[src/rtl/datapath.sv]
// ----------------------------------------------------------------------------
// datapath -- 16-bit register-file / shifter / ALU datapath
//
// Purpose:
//   Eight-entry register file (instance REGFILE, registers R0..R7) feeding
//   operand registers A and B, a one-bit shifter on B, operand muxes, a
//   four-function ALU, result register C and Z/N/V status flags.
//
// Optional feature:
//   DATAPATH_OVF_EN  defined   -> V_out is the registered signed overflow flag.
//                    undefined -> V_out is tied to 0 (Z_out/N_out unaffected).
//
// Ports:
//   clk           sole clock, rising edge
//   reset         asynchronous active-high reset (clears A, B, C, flags, R0..R7)
//   vsel[1:0]     writeback select: 00 mdata, 01 sximm8, 10 {8'b0,PC}, 11 C
//   mdata[15:0]   memory data writeback source
//   sximm8[15:0]  sign-extended 8-bit immediate writeback source
//   PC[7:0]       program counter writeback source (zero-extended)
//   sximm5[15:0]  sign-extended 5-bit immediate, B operand when bsel=1
//   writenum[2:0] register-file write index
//   readnum[2:0]  register-file read index
//   write         register-file write enable
//   loada, loadb  operand register load enables
//   shift[1:0]    00 pass, 01 LSL1, 10 LSR1, 11 ASR1
//   asel          1 forces Ain to zero
//   bsel          1 selects sximm5 instead of shifter output
//   ALUop[1:0]    00 add, 01 sub, 10 and, 11 not B
//   loadc, loads  result / status register load enables
//   datapath_out  contents of register C
//   Z_out, N_out, V_out  registered zero / negative / overflow flags
// ----------------------------------------------------------------------------

module regfile (
    input  logic        clk,
    input  logic        reset,
    input  logic        write,
    input  logic [2:0]  writenum,
    input  logic [2:0]  readnum,
    input  logic [15:0] data_in,
    output logic [15:0] data_out
);

    logic [15:0] R0, R1, R2, R3, R4, R5, R6, R7;

    // Registers are kept as individually named signals so that they can be
    // inspected as REGFILE.R0 .. REGFILE.R7 from outside.
    always_ff @(posedge clk or posedge reset) begin
        if (reset) begin
            R0 <= '0; R1 <= '0; R2 <= '0; R3 <= '0;
            R4 <= '0; R5 <= '0; R6 <= '0; R7 <= '0;
        end else if (write) begin
            case (writenum)
                3'd0: R0 <= data_in;
                3'd1: R1 <= data_in;
                3'd2: R2 <= data_in;
                3'd3: R3 <= data_in;
                3'd4: R4 <= data_in;
                3'd5: R5 <= data_in;
                3'd6: R6 <= data_in;
                default: R7 <= data_in;
            endcase
        end
    end

    // Combinational read; a write in the same cycle shows up after the edge.
    always_comb begin
        case (readnum)
            3'd0: data_out = R0;
            3'd1: data_out = R1;
            3'd2: data_out = R2;
            3'd3: data_out = R3;
            3'd4: data_out = R4;
            3'd5: data_out = R5;
            3'd6: data_out = R6;
            default: data_out = R7;
        endcase
    end

endmodule

module datapath (
    input  logic        clk,
    input  logic        reset,
    input  logic [1:0]  vsel,
    input  logic [15:0] mdata,
    input  logic [15:0] sximm8,
    input  logic [7:0]  PC,
    input  logic [15:0] sximm5,
    input  logic [2:0]  writenum,
    input  logic [2:0]  readnum,
    input  logic        write,
    input  logic        loada,
    input  logic        loadb,
    input  logic [1:0]  shift,
    input  logic        asel,
    input  logic        bsel,
    input  logic [1:0]  ALUop,
    input  logic        loadc,
    input  logic        loads,
    output logic [15:0] datapath_out,
    output logic        Z_out,
    output logic        N_out,
    output logic        V_out
);

    logic [15:0] data_in, data_out;
    logic [15:0] reg_a, reg_b, reg_c;
    logic [15:0] shifted, ain, bin, alu_out;

    always_comb begin
        case (vsel)
            2'b00:   data_in = mdata;
            2'b01:   data_in = sximm8;
            2'b10:   data_in = {8'b0, PC};
            default: data_in = reg_c;
        endcase
    end

    regfile REGFILE (
        .clk      (clk),
        .reset    (reset),
        .write    (write),
        .writenum (writenum),
        .readnum  (readnum),
        .data_in  (data_in),
        .data_out (data_out)
    );

    always_ff @(posedge clk or posedge reset) begin
        if (reset) begin
            reg_a <= '0;
            reg_b <= '0;
        end else begin
            if (loada) reg_a <= data_out;
            if (loadb) reg_b <= data_out;
        end
    end

    always_comb begin
        case (shift)
            2'b00:   shifted = reg_b;
            2'b01:   shifted = {reg_b[14:0], 1'b0};
            2'b10:   shifted = {1'b0, reg_b[15:1]};
            default: shifted = {reg_b[15], reg_b[15:1]};
        endcase
        ain = asel ? 16'd0 : reg_a;
        bin = bsel ? sximm5 : shifted;
        case (ALUop)
            2'b00:   alu_out = ain + bin;
            2'b01:   alu_out = ain - bin;
            2'b10:   alu_out = ain & bin;
            default: alu_out = ~bin;
        endcase
    end

    always_ff @(posedge clk or posedge reset) begin
        if (reset) begin
            reg_c <= '0;
            Z_out <= 1'b0;
            N_out <= 1'b0;
        end else begin
            if (loadc) reg_c <= alu_out;
            if (loads) begin
                Z_out <= (alu_out == 16'd0);
                N_out <= alu_out[15];
            end
        end
    end

    assign datapath_out = reg_c;

`ifdef DATAPATH_OVF_EN
    logic ovf, v_reg;

    // Add overflows when like-signed operands give a differently signed
    // result; subtract when unlike-signed operands flip the sign of Ain.
    always_comb begin
        case (ALUop)
            2'b00:   ovf = (ain[15] == bin[15]) && (alu_out[15] != ain[15]);
            2'b01:   ovf = (ain[15] != bin[15]) && (alu_out[15] != ain[15]);
            default: ovf = 1'b0;
        endcase
    end

    always_ff @(posedge clk or posedge reset) begin
        if (reset)      v_reg <= 1'b0;
        else if (loads) v_reg <= ovf;
    end

    assign V_out = v_reg;
`else
    assign V_out = 1'b0;
`endif

endmodule

[config.mk]
export PLATFORM = ihp-sg13g2
export DESIGN_NAME = datapath
export DESIGN_NICKNAME = d
export VERILOG_FILES = /design/src/rtl/datapath.sv
export SDC_FILE = /design/constraint.sdc
export NUM_CORES = 1
export LEC_CHECK = 0
export BUFFER_PORTS_ARGS = -buffer_cell sg13g2_buf_2
export CORE_MARGIN = 20
export CORE_UTILIZATION = 65
export CTS_CLUSTER_SIZE = 8
export DETAILED_ROUTE_END_ITERATION = 10
export GPL_TIMING_DRIVEN = 0
export PLACE_DENSITY = 0.87
export SLEW_MARGIN = 25
export SYNTH_ARGS = -nofsm -noshare
export SYNTH_HDL_FRONTEND = slang
export SYNTH_SLANG_ARGS = --single-unit
export TNS_END_PERCENT = 30
[constraint.sdc]
create_clock -name clk -period 10.1 [get_ports clk]
set_input_delay 0.505 -clock clk [delete_from_list [all_inputs] [get_ports clk]]
set_output_delay 0.505 -clock clk [all_outputs]
set_load 0.01 [all_outputs]
==> impl_metrics.py, run 1 <==
metrics = {
    "routing": {
        "route.vias.total": 12549,
        "finalWirelength_um": 60760,
        "wire_per_inst_um": 38.70,
        "drc": 0,
        "vias_per_cell": 7.993,
        "drtIter0Drc": 1168,
        "ant_nets": 0,
        "drtPass1Iterations": 7,
    },
    "floorplan": {
        "initial_core_util_pct": 67.39,
        "fp.dieArea_um2": 48350,
        "rows": 46,
        "io_pins": 96,
        "core-area_um2": 31210,
        "die_w_um": 219.9,
        "die_h_um": 219.9,
        "taps": 0,
    },
    "global_routing": {
        "grt_use_metal4_pct": 3.846,
        "first_global_vias": 11908,
        "grt_max_degree": 17,
        "grt_pass1_wl_um": 90660,
        "grtUsageTotal_pct": 16.58,
        "antenna_found_initial": 0,
        "metal2_usage_pct": 40.78,
        "grt_overflow": 0,
        "grt.metal3_usage_pct": 23.99,
        "top_usage_layer": "Metal2",
    },
    "final_layout": {
        "diodes": 0,
        "register_area_um2": 8720,
        "multi_input_area_um2": 11000,
        "n_fill_cell": 1200,
        "nNetsFinal": 1635,
        "area_growth_pct": 14.66,
        "drive_gt1_share_pct": 10.19,
    },
    "cts": {
        "hold_buffers": 0,
        "htreeDepth": 5,
        "clock_latency_ns": 0.38,
        "cts.sinks": 178,
        "clk_path_buf_depth": 3,
        "cts_tree": "done",
        "cts_setup_buffers": 0,
        "cts-buffers-inserted": 49,
        "cts-root-buf": "buf_8",
        "clk_pin_slew_ns": 0.03,
        "cts_resized": 0,
    },
    "worst_hold_path": {
        "hold_path_class": "register to register",
    },
    "placement": {
        "gp_congestion": 0.5587,
        "dp_slack_ns": 6.278,
        "place.detailed.hpwl_um": 43180,
        "port-buffer-count": 84,
    },
    "timing": {
        "setup_violations": 0,
        "slew_viol_final": 0,
        "setup_slack_ns": 6.510,
        "max_slew_margin_pct": 78.22,
        "worst_pin_slew_ns": 0.5460,
        "period_needed_ns": 3.590,
        "rsz0062_at_grt": "no",
        "fanout_violations": 1,
        "period_share_pct": 35.55,
        "hold_viol": 0,
        "clock.fmax_ghz": 0.2785,
        "setup_tns_ns": 0,
        "fin_skew_ns": 0.01419,
    },
    "logic_synthesis": {
        "synth_cell_type_count": 35,
        "ys_ff_latch": 178,
        "synthTopCellsByArea": "dfrbpq_1 (41%), mux2_1 (12%), a21oi_1 (5.3%), nor2_1 (4.8%), nand2_1 (4.3%)",
        "yosys_warnings": 1,
        "synth_area_um2": 21030,
        "synth_area_leader_cell": "dfrbpq_1",
        "netlist_instances": 1321,
        "syn-mean-instance-area_um2": 15.92,
        "yosysSeqAreaShare_pct": 41.46,
        "synth_nets": 1398,
        "synth.top_cell.area_share_pct": 41.46,
    },
    "power_and_ir_drop": {
        "p_per_area_nw_per_um2": 106.2,
        "leakage_nw": 636.3,
        "irDropWorstVdd_uv": 1469,
        "total_power_mw": 2.561,
    },
    "outcome": {
        "violations": "max-fanout violations",
        "status": "finished with violations",
    },
    "flow_run": {
        "maxCapViolCount": 0,
    },
    "worst_setup_path": {
        "critPathMaxFanout": 8,
        "worstSetupEndpointType": "register",
        "reg2reg_slack_ns": 6.91,
        "path_class": "input port to register",
        "crit_required_ns": 10.35,
        "start_kind": "input port",
        "crit_arrival_ns": 3.84,
    },
}
final cells by class:
type | count | share of cell area, %
Timing Repair Buffer | 186 | 6.229
Clock inverter | 14 | 0.3160
Tie cell | 1 | 0.03009
Clock buffer | 49 | 6.237
Sequential cell | 178 | 36.16
Multi-Input combinational cell | 973 | 45.62
Buffer | 135 | 4.634
Inverter | 34 | 0.7749
cell families after synthesis:
family / share of synthesized area, %
AND/OR/NAND/NOR: 19.24
AO/OA/AOI/OAI: 15.30
flip-flops: 41.46
buffers and inverters: 6.203
multiplexers: 15.90
XOR/XNOR: 1.863
other: 0.03451
synthesized netlist by cell type:
master    number
and4_1         9
nor2_1       138
xnor2_1       25
nand3_1       36
nor2_2         2
nand4_1       15
tielo          1
and3_1        10
mux4_1        23
a22oi_1       52
and2_1        23
buf_4          6
or2_1          6
nand3b_1       5
inv_2          1
nand2b_1      23
a221oi_1      39
a21o_1        18
or3_1          7
nand2_1      124
buf_2         13
inv_1         33
buf_8          2
xor2_1         2
buf_16         1
nor2b_1       21
nor3_1        35
nor4_1        13
buf_1        113
a21oi_1      122
nor4_2         2
or4_1          4
dfrbpq_1     178
mux2_1       136
o21ai_1       83
path summary, 6_finish.rpt:
path	from	to	cells after the start
worst max-delay path	shift[1]	Z_out	22
worst min-delay path	REGFILE.R4[9]	REGFILE.R4[9]	2
worst max register to register	reg_b[2]	Z_out	18
worst min register to register	REGFILE.R4[9]	REGFILE.R4[9]	2
max in group asynchronous	reset	REGFILE.R0[4]	6
min in group asynchronous	reset	reg_b[9]	3
where the power goes:
part           total (mW)  internal [mW]  switching (mW)
clock network       0.725          0.475           0.250
logic               0.554          0.239           0.315
registers            1.28           1.19          0.0922
total                2.56           1.90           0.657
metal layers:
metal | part of all wire, % | vias up | routed length, um
Metal1 | - | 5369 | -
Metal2 | 43 | 5922 | 26290
Metal3 | 41 | 1194 | 24990
Metal4 | 15 | 64 | 9032
Metal5 | 0.73 | - | 445
metrics by stage:
stage | hold slack [ns] | cells | util, % | area, um^2
finish | 0.2950 | 1570 | 77.26 | 24120
detailed placement | 0.2780 | 1507 | 72.20 | 22540
global placement | 0.2712 | 1405 | 69.83 | 21800
global route | 0.2825 | 1570 | 77.26 | 24120
CTS | 0.2886 | 1570 | 77.26 | 24120
floorplan | 0.2623 | 1321 | - | 21030
cell usage in the layout (no fill, tap or decap):
master    instances
buf_1           215
dfrbpq_1        178
nor2_1          138
mux2_1          136
nand2_1         124
a21oi_1         122
buf_2            97
o21ai_1          83
a22oi_1          52
inv_1            47
a221oi_1         39
nand3_1          36
buf_8            35
nor3_1           35
xnor2_1          25
nand2b_1         23
and2_1           23
mux4_1           23
nor2b_1          21
a21o_1           18
buf_16           17
nand4_1          15
nor4_1           13
and3_1           10
and4_1            9
or3_1             7
or2_1             6
buf_4             6
nand3b_1          5
or4_1             4
nor2_2            2
xor2_1            2
nor4_2            2
inv_2             1
tielo             1
worst max-delay path, cell delays in order:
cell     delay, ns
buf_8         0.06
buf_1         0.15
nor2b_1       0.11
buf_4         0.08
buf_1         0.15
a22oi_1       0.12
buf_2         0.13
a22oi_1       0.07
buf_2         0.11
buf_1         0.15
buf_2         0.13
buf_1         0.16
a21o_1        0.16
o21ai_1       0.13
nand3_1       0.16
a21oi_1       0.24
xnor2_1       0.17
mux2_1        0.19
nor4_1        0.31
nand4_1       0.26
nor4_2        0.17
a21o_1        0.14
state kept, by name, indices dropped and copies added, names as in the netlist, 16 cells and up:
signal / cells
REGFILE.R0: 16
REGFILE.R1: 16
REGFILE.R2: 16
REGFILE.R3: 16
REGFILE.R4: 16
REGFILE.R5: 16
REGFILE.R6: 16
REGFILE.R7: 16
datapath_out: 16
reg_a: 16
reg_b: 16
Note: power is estimated with default switching activity, not from simulation.
==> run 2: changes to the inputs <==
Settings changed: ABC_AREA set to 1, CORE_UTILIZATION 65 to 59, PLACE_DENSITY 0.87 to 0.82.
Clock period 10.1 ns to 3.4 ns, I/O delays scaled along.
==> impl_metrics.py, run 2 <==
metrics = {
    "outcome": {
        "status": "finished with violations",
        "violations": "max-fanout violations",
    },
    "routing": {
        "drtIter0Drc": 629,
        "vias_per_cell": 6.996,
        "ant_nets": 0,
        "route.vias.total": 8507,
        "drc": 0,
        "drtPass1Iterations": 4,
        "finalWirelength_um": 40840,
        "wire_per_inst_um": 33.58,
    },
    "cts": {
        "cts-root-buf": "buf_8",
        "hold_buffers": 1,
        "cts_resized": 0,
        "htreeDepth": 5,
        "cts_tree": "done",
        "cts-buffers-inserted": 49,
        "clk_path_buf_depth": 3,
        "cts_setup_buffers": 0,
        "cts.sinks": 178,
        "clk_pin_slew_ns": 0.03,
        "clock_latency_ns": 0.37,
    },
    "final_layout": {
        "fin_util_pct": 71.07,
        "layout_commonest_cell": "dfrbpq_1",
        "diodes": 0,
        "fin_cells": 1216,
        "final_area_um2": 20200,
        "area_growth_pct": 16.73,
        "final_cell_mix": "dfrbpq_1 (178), nand2_1 (159), mux2_1 (154), buf_1 (125), a22oi_1 (94)",
        "nNetsFinal": 1281,
        "drive_gt1_share_pct": 13.98,
    },
    "logic_synthesis": {
        "synth_cell_type_count": 32,
        "syn-mean-instance-area_um2": 17.39,
        "synth_compound_area_share_pct": 10.84,
        "synth.area.mux_share_pct": 16.15,
        "synthFlopType": "dfrbpq_1",
        "netlist_instances": 995,
        "synth.top_cell.area_share_pct": 50.40,
        "synth-simple-area-share_pct": 15.62,
        "synth_xor_xnor_area_share_pct": 1.930,
        "synth_common_cells": "dfrbpq_1 (178), nand2_1 (159), mux2_1 (154)",
        "synth_area_leader_cell": "dfrbpq_1",
        "synthTopCellsByArea": "dfrbpq_1 (50%), mux2_1 (16%), nand2_1 (6.7%), a22oi_1 (5.9%), o21ai_1 (2.6%)",
        "ys_ff_latch": 178,
        "yosysMostFrequentCell": "dfrbpq_1",
        "yosysSeqAreaShare_pct": 50.40,
        "synth_area_um2": 17300,
        "synth_comb_area_leader": "multiplexers",
        "synth_nets": 1072,
        "yosys_warnings": 1,
    },
    "power_and_ir_drop": {
        "power_frac_clock_pct": 30.2,
        "irDropWorstVdd_uv": 4381,
        "power.internal_mw": 5.480,
        "leakage_nw": 668.6,
        "p_per_area_nw_per_um2": 345.1,
        "switching_share_pct": 21.38,
        "total_power_mw": 6.971,
        "p_seq_share_pct": 54.9,
        "p_comb_share_pct": 14.8,
        "switching_power_mw": 1.490,
    },
    "global_routing": {
        "grtUsageTotal_pct": 12.12,
        "antenna_found_initial": 0,
        "grt_overflow": 0,
        "grt_pass1_wl_um": 61380,
        "grt_max_degree": 17,
        "first_global_vias": 8247,
    },
    "worst_setup_path": {
        "max_stage_delay_ns": 0.21,
        "reg2reg_depth": 25,
        "crit_required_ns": 3.66,
        "critPathMaxFanout": 4,
        "worstSetupEndpointType": "register",
        "cp_common_cell": "nand2_1",
        "path_class": "register to register",
        "crit_slowest_cell": "dfrbpq_1",
        "crit_arrival_ns": 2.83,
        "start_kind": "register",
    },
    "floorplan": {
        "die_w_um": 211.3,
        "taps": 0,
        "io_pins": 96,
        "die_h_um": 211.3,
        "fp.dieArea_um2": 44630,
        "rows": 44,
        "core-area_um2": 28420,
        "initial_core_util_pct": 60.88,
    },
    "timing": {
        "fanout_violations": 1,
        "hold_viol": 0,
        "setup_tns_ns": 0,
        "hold_ws_ns": 0.09405,
        "fin_skew_ns": 0.009187,
        "slew_viol_final": 0,
        "period_share_pct": 75.68,
        "setup_violations": 0,
        "max_slew_margin_pct": 70.08,
        "clock.fmax_ghz": 0.3886,
        "worst_pin_slew_ns": 0.7501,
        "setup_slack_ns": 0.8269,
        "period_needed_ns": 2.573,
        "rsz0062_at_grt": "no",
    },
    "worst_hold_path": {
        "hold_path_class": "input port to register",
        "holdPathStages": 2,
    },
    "placement": {
        "port-buffer-count": 87,
        "gp_congestion": 0.5020,
        "place_area_um2": 18600,
        "dp_slack_ns": 0.5142,
        "place.detailed.hpwl_um": 30030,
        "dp.cells": 1152,
    },
    "flow_run": {
        "maxCapViolCount": 0,
    },
}
==> run 2: changes by cell type after synthesis, sizes merged, moves of 34 or more <==
| cell | previous run | this run |
|---|---|---|
| a21oi | 122 | 43 |
| buf | 135 | 60 |
| o21ai | 83 | 49 |
| a22oi | 52 | 94 |
| nor2 | 140 | 49 |
| a221oi | 39 | 0 |
| nand2 | 124 | 172 |
==> run 2: cell type report <==
| cell class | count | area (um^2) |
|---|---|---|
| Buffer | 60 | 506.2 |
| Clock buffer | 49 | 1504 |
| Clock inverter | 14 | 76.20 |
| Fill cell | 1220 | 8221 |
| Inverter | 66 | 362.9 |
| Multi-Input combinational cell | 690 | 7709 |
| Sequential cell | 178 | 8720 |
| Tie cell | 1 | 7.258 |
| Timing Repair Buffer | 158 | 1314 |
==> run 2: cells by family after synthesis <==
group,count (synthesis)
compound gates,186
buf+inv,126
flops,178
mux,154
xor+xnor,23
other cells,1
simple gates,327
==> run 2: path summary, 6_finish.rpt <==
| check | from | end | slack [ns] |
|---|---|---|---|
| min in group asynchronous | reset | REGFILE.R3[11] | 0.35 |
| setup reg to reg | reg_b[2] | Z_out | 0.83 |
| hold / removal | loadc | datapath_out[14] | 0.09 |
| max in group asynchronous | reset | REGFILE.R4[9] | 2.50 |
| setup / recovery | reg_b[2] | Z_out | 0.83 |
| hold reg to reg | Z_out | Z_out | 0.29 |
==> run 2: power groups by stage <==
stage / combinational, mW / clock, mW / sequential (mW)
4_1_cts: 1.02 / 2.09 / 3.82
3_3_place_gp: 0.941 / 0 / 3.83
6_report: 1.03 / 2.11 / 3.83
3_5_place_dp: 0.993 / 0 / 3.84
5_1_grt: 1.13 / 2.19 / 3.87
2_1_floorplan: 0.720 / 0 / 3.77
==> run 2: worst max-delay path: cells and delay by family (launching register included) <==
kind / cells / cell delay, ns
xor+xnor: 1 / 0.17
simple gates: 23 / 1.96
flops: 1 / 0.21
compound gates: 1 / 0.13
==> run 2: routing by layer <==
| layer | global-route usage (%) | wire length [um] |
|---|---|---|
| Metal3 | 17.33 | 16850 |
| Metal2 | 31.66 | 20540 |
| Metal5 | 0 | 38 |
| Metal4 | 1.289 | 3410 |
==> run 3: changes to the inputs <==
Settings changed: CORE_UTILIZATION 59 to 54, PLACE_DENSITY 0.82 to 0.79.
Clock period 3.4 ns to 2.3 ns, I/O delays scaled along.
==> impl_metrics.py, run 3 (synthesized netlist as in run 2, its figures left out) <==
metrics = {
    "worst_setup_path": {
        "reg2reg_slack_ns": -0.13,
        "reg2reg_depth": 27,
        "crit_slowest_cell": "dfrbpq_2",
        "crit_required_ns": 2.55,
        "critPathMaxFanout": 3,
        "start_kind": "register",
        "crit_arrival_ns": 2.68,
        "rr_startpoint": "reg_b[2]",
        "worstSetupEndpointType": "register",
        "critPathBufInv": 4,
        "cp_common_cell": "nand2_1",
        "max_stage_delay_ns": 0.20,
        "critical-path-top-delay-family": "simple AND/OR/NAND/NOR gates",
        "r2r_end": "Z_out",
        "path_class": "register to register",
    },
    "floorplan": {
        "core-area_um2": 31050,
        "taps": 0,
        "fp.dieArea_um2": 47970,
        "initial_core_util_pct": 55.73,
        "rows": 46,
        "die_h_um": 219.0,
        "io_pins": 96,
        "die_w_um": 219.0,
    },
    "final_layout": {
        "final_area_um2": 20430,
        "drive_gt1_share_pct": 15.29,
        "fin_cells": 1236,
        "n_fill_cell": 1427,
        "layout_commonest_cell": "dfrbpq_1",
        "diodes": 0,
        "fin_util_pct": 65.81,
        "final_cell_mix": "dfrbpq_1 (175), mux2_1 (154), nand2_1 (151), buf_1 (142), a22oi_1 (94)",
        "nNetsFinal": 1301,
        "area_growth_pct": 18.08,
    },
    "timing": {
        "hold_viol": 0,
        "setup_violations": 4,
        "max_slew_margin_pct": 68.39,
        "setup_slack_ns": -0.1316,
        "setup_tns_ns": -0.3888,
        "fin_skew_ns": 0.006017,
        "period_share_pct": 105.7,
        "rsz0062_at_grt": "yes",
        "fanout_violations": 1,
        "clock.fmax_ghz": 0.4113,
        "hold_ws_ns": 0.03791,
        "worst_pin_slew_ns": 0.7926,
        "period_needed_ns": 2.432,
        "slew_viol_final": 0,
    },
    "routing": {
        "ant_nets": 0,
        "wire_per_inst_um": 32.48,
        "drc": 0,
        "metal4WireLength_um": 2255,
        "drtIter0Drc": 584,
        "top_layer": "Metal5",
        "drtPass1Iterations": 5,
        "wl_metal3_um": 16660,
        "drt-metal2-wl_um": 21130,
        "route.vias.total": 8390,
        "finalWirelength_um": 40140,
        "vias_per_cell": 6.788,
    },
    "cts": {
        "htreeDepth": 5,
        "clk_pin_slew_ns": 0.03,
        "cts_tree": "done",
        "cts-root-buf": "buf_8",
        "clk_path_buf_depth": 3,
        "cts.sinks": 178,
        "clock_latency_ns": 0.37,
        "cts-buffers-inserted": 49,
    },
    "global_routing": {
        "antenna_found_initial": 0,
        "grt_overflow": 0,
        "grtUsageTotal_pct": 11.09,
        "grt_max_degree": 17,
        "first_global_vias": 8213,
        "grt_pass1_wl_um": 60430,
    },
    "worst_hold_path": {
        "min-delay-start": "loada",
        "holdPathStages": 2,
        "hold_path_class": "input port to register",
        "hold_end": "reg_a[14]",
    },
    "power_and_ir_drop": {
        "power.internal_mw": 8.132,
        "p_per_area_nw_per_um2": 504.4,
        "leakage_nw": 818.5,
        "p_seq_share_pct": 54.8,
        "total_power_mw": 10.31,
        "switching_share_pct": 21.09,
        "power_frac_clock_pct": 29.9,
        "switching_power_mw": 2.173,
        "p_comb_share_pct": 15.3,
        "irDropWorstVdd_uv": 4646,
    },
    "placement": {
        "gp_congestion": 0.4893,
        "dp_slack_ns": -0.5512,
        "port-buffer-count": 87,
        "place_area_um2": 18580,
        "place.detailed.hpwl_um": 29970,
        "dp.cells": 1149,
    },
    "outcome": {
        "violations": "max-fanout violations, negative setup slack",
        "status": "finished with violations",
    },
    "flow_run": {
        "maxCapViolCount": 0,
    },
}
## run 3: changes by cell type in the layout (fill, tap and decap cells not counted), sizes merged
cell / delta
buf: +19
dlygate4sd3: +1
## run 3: worst max path at each step
| stage | from | endpoint | slack (ns) | cells after the start |
|---|---|---|---|---|
| floorplan | bsel | Z_out | 0.14 | 25 |
| global placement | ALUop[1] | Z_out | -0.29 | 26 |
| detailed placement | shift[1] | Z_out | -0.55 | 26 |
| CTS | reg_b[2] | Z_out | -0.14 | 25 |
| global route | reg_b[2] | Z_out | -0.39 | 25 |
| finish | reg_b[2] | Z_out | -0.13 | 27 |
## run 3: final cells by class
class	count	area, um^2	share of cell area [%]
multi-input cells	690	7778	38.07
flip-flops and latches	178	8725	42.70
inverters	66	362.9	1.776
repair buffers	178	1471	7.202
tie cells	1	7.258	0.03552
clock buffers	49	1504	7.362
clock inverters	14	76.20	0.3730
plain buffers	60	506.2	2.478
## run 3: what timing repair did
| item | 4_1_cts | 5_1_grt |
|---|---|---|
| setup buffers | 14 | 8 |
| pin swaps | 6 | 10 |
| setup endpoints to repair | 5 | 8 |
| gates resized for setup | 7 | 12 |
| hold buffers | 2 | 0 |
| hold endpoints to repair | 4 | 0 |
## run 3: power groups by stage
stage / clock [mW] / sequential (mW) / combinational [mW]
floorplan: 0 / 5.57 / 1.06
global route: 3.20 / 5.71 / 1.72
detailed placement: 0 / 5.67 / 1.48
CTS: 3.07 / 5.65 / 1.52
global placement: 0 / 5.67 / 1.40
finish: 3.08 / 5.65 / 1.57
## run 3: worst reg2reg max path: stages, from the launching register on
cell and delay [ns]:
dfrbpq_2 0.20, a21oi_2 0.09, nand2_1 0.06, nor2b_1 0.06
nor2b_1 0.06, nor2_2 0.08, nand4_1 0.12, nand2_2 0.05
nand3_1 0.10, nand2b_1 0.12, nand2b_2 0.12, nor2_2 0.08
nand3_1 0.10, nand2_1 0.07, nand2_2 0.07, o21ai_1 0.13
buf_1 0.10, buf_1 0.06, buf_1 0.07, o21ai_1 0.07
xnor2_1 0.12, inv_1 0.04, nand3_1 0.08, nand2_1 0.05
nor2b_2 0.04, nor2b_2 0.08, nand2_1 0.06, nand2_1 0.04
## run 3: layer usage
layer | global-route usage (%) | vias to the layer above
Metal5 | 0.02892 | -
Metal2 | 29.34 | 3981
Metal3 | 16.22 | 319
Metal1 | - | 4084
Metal4 | 0.2939 | 6
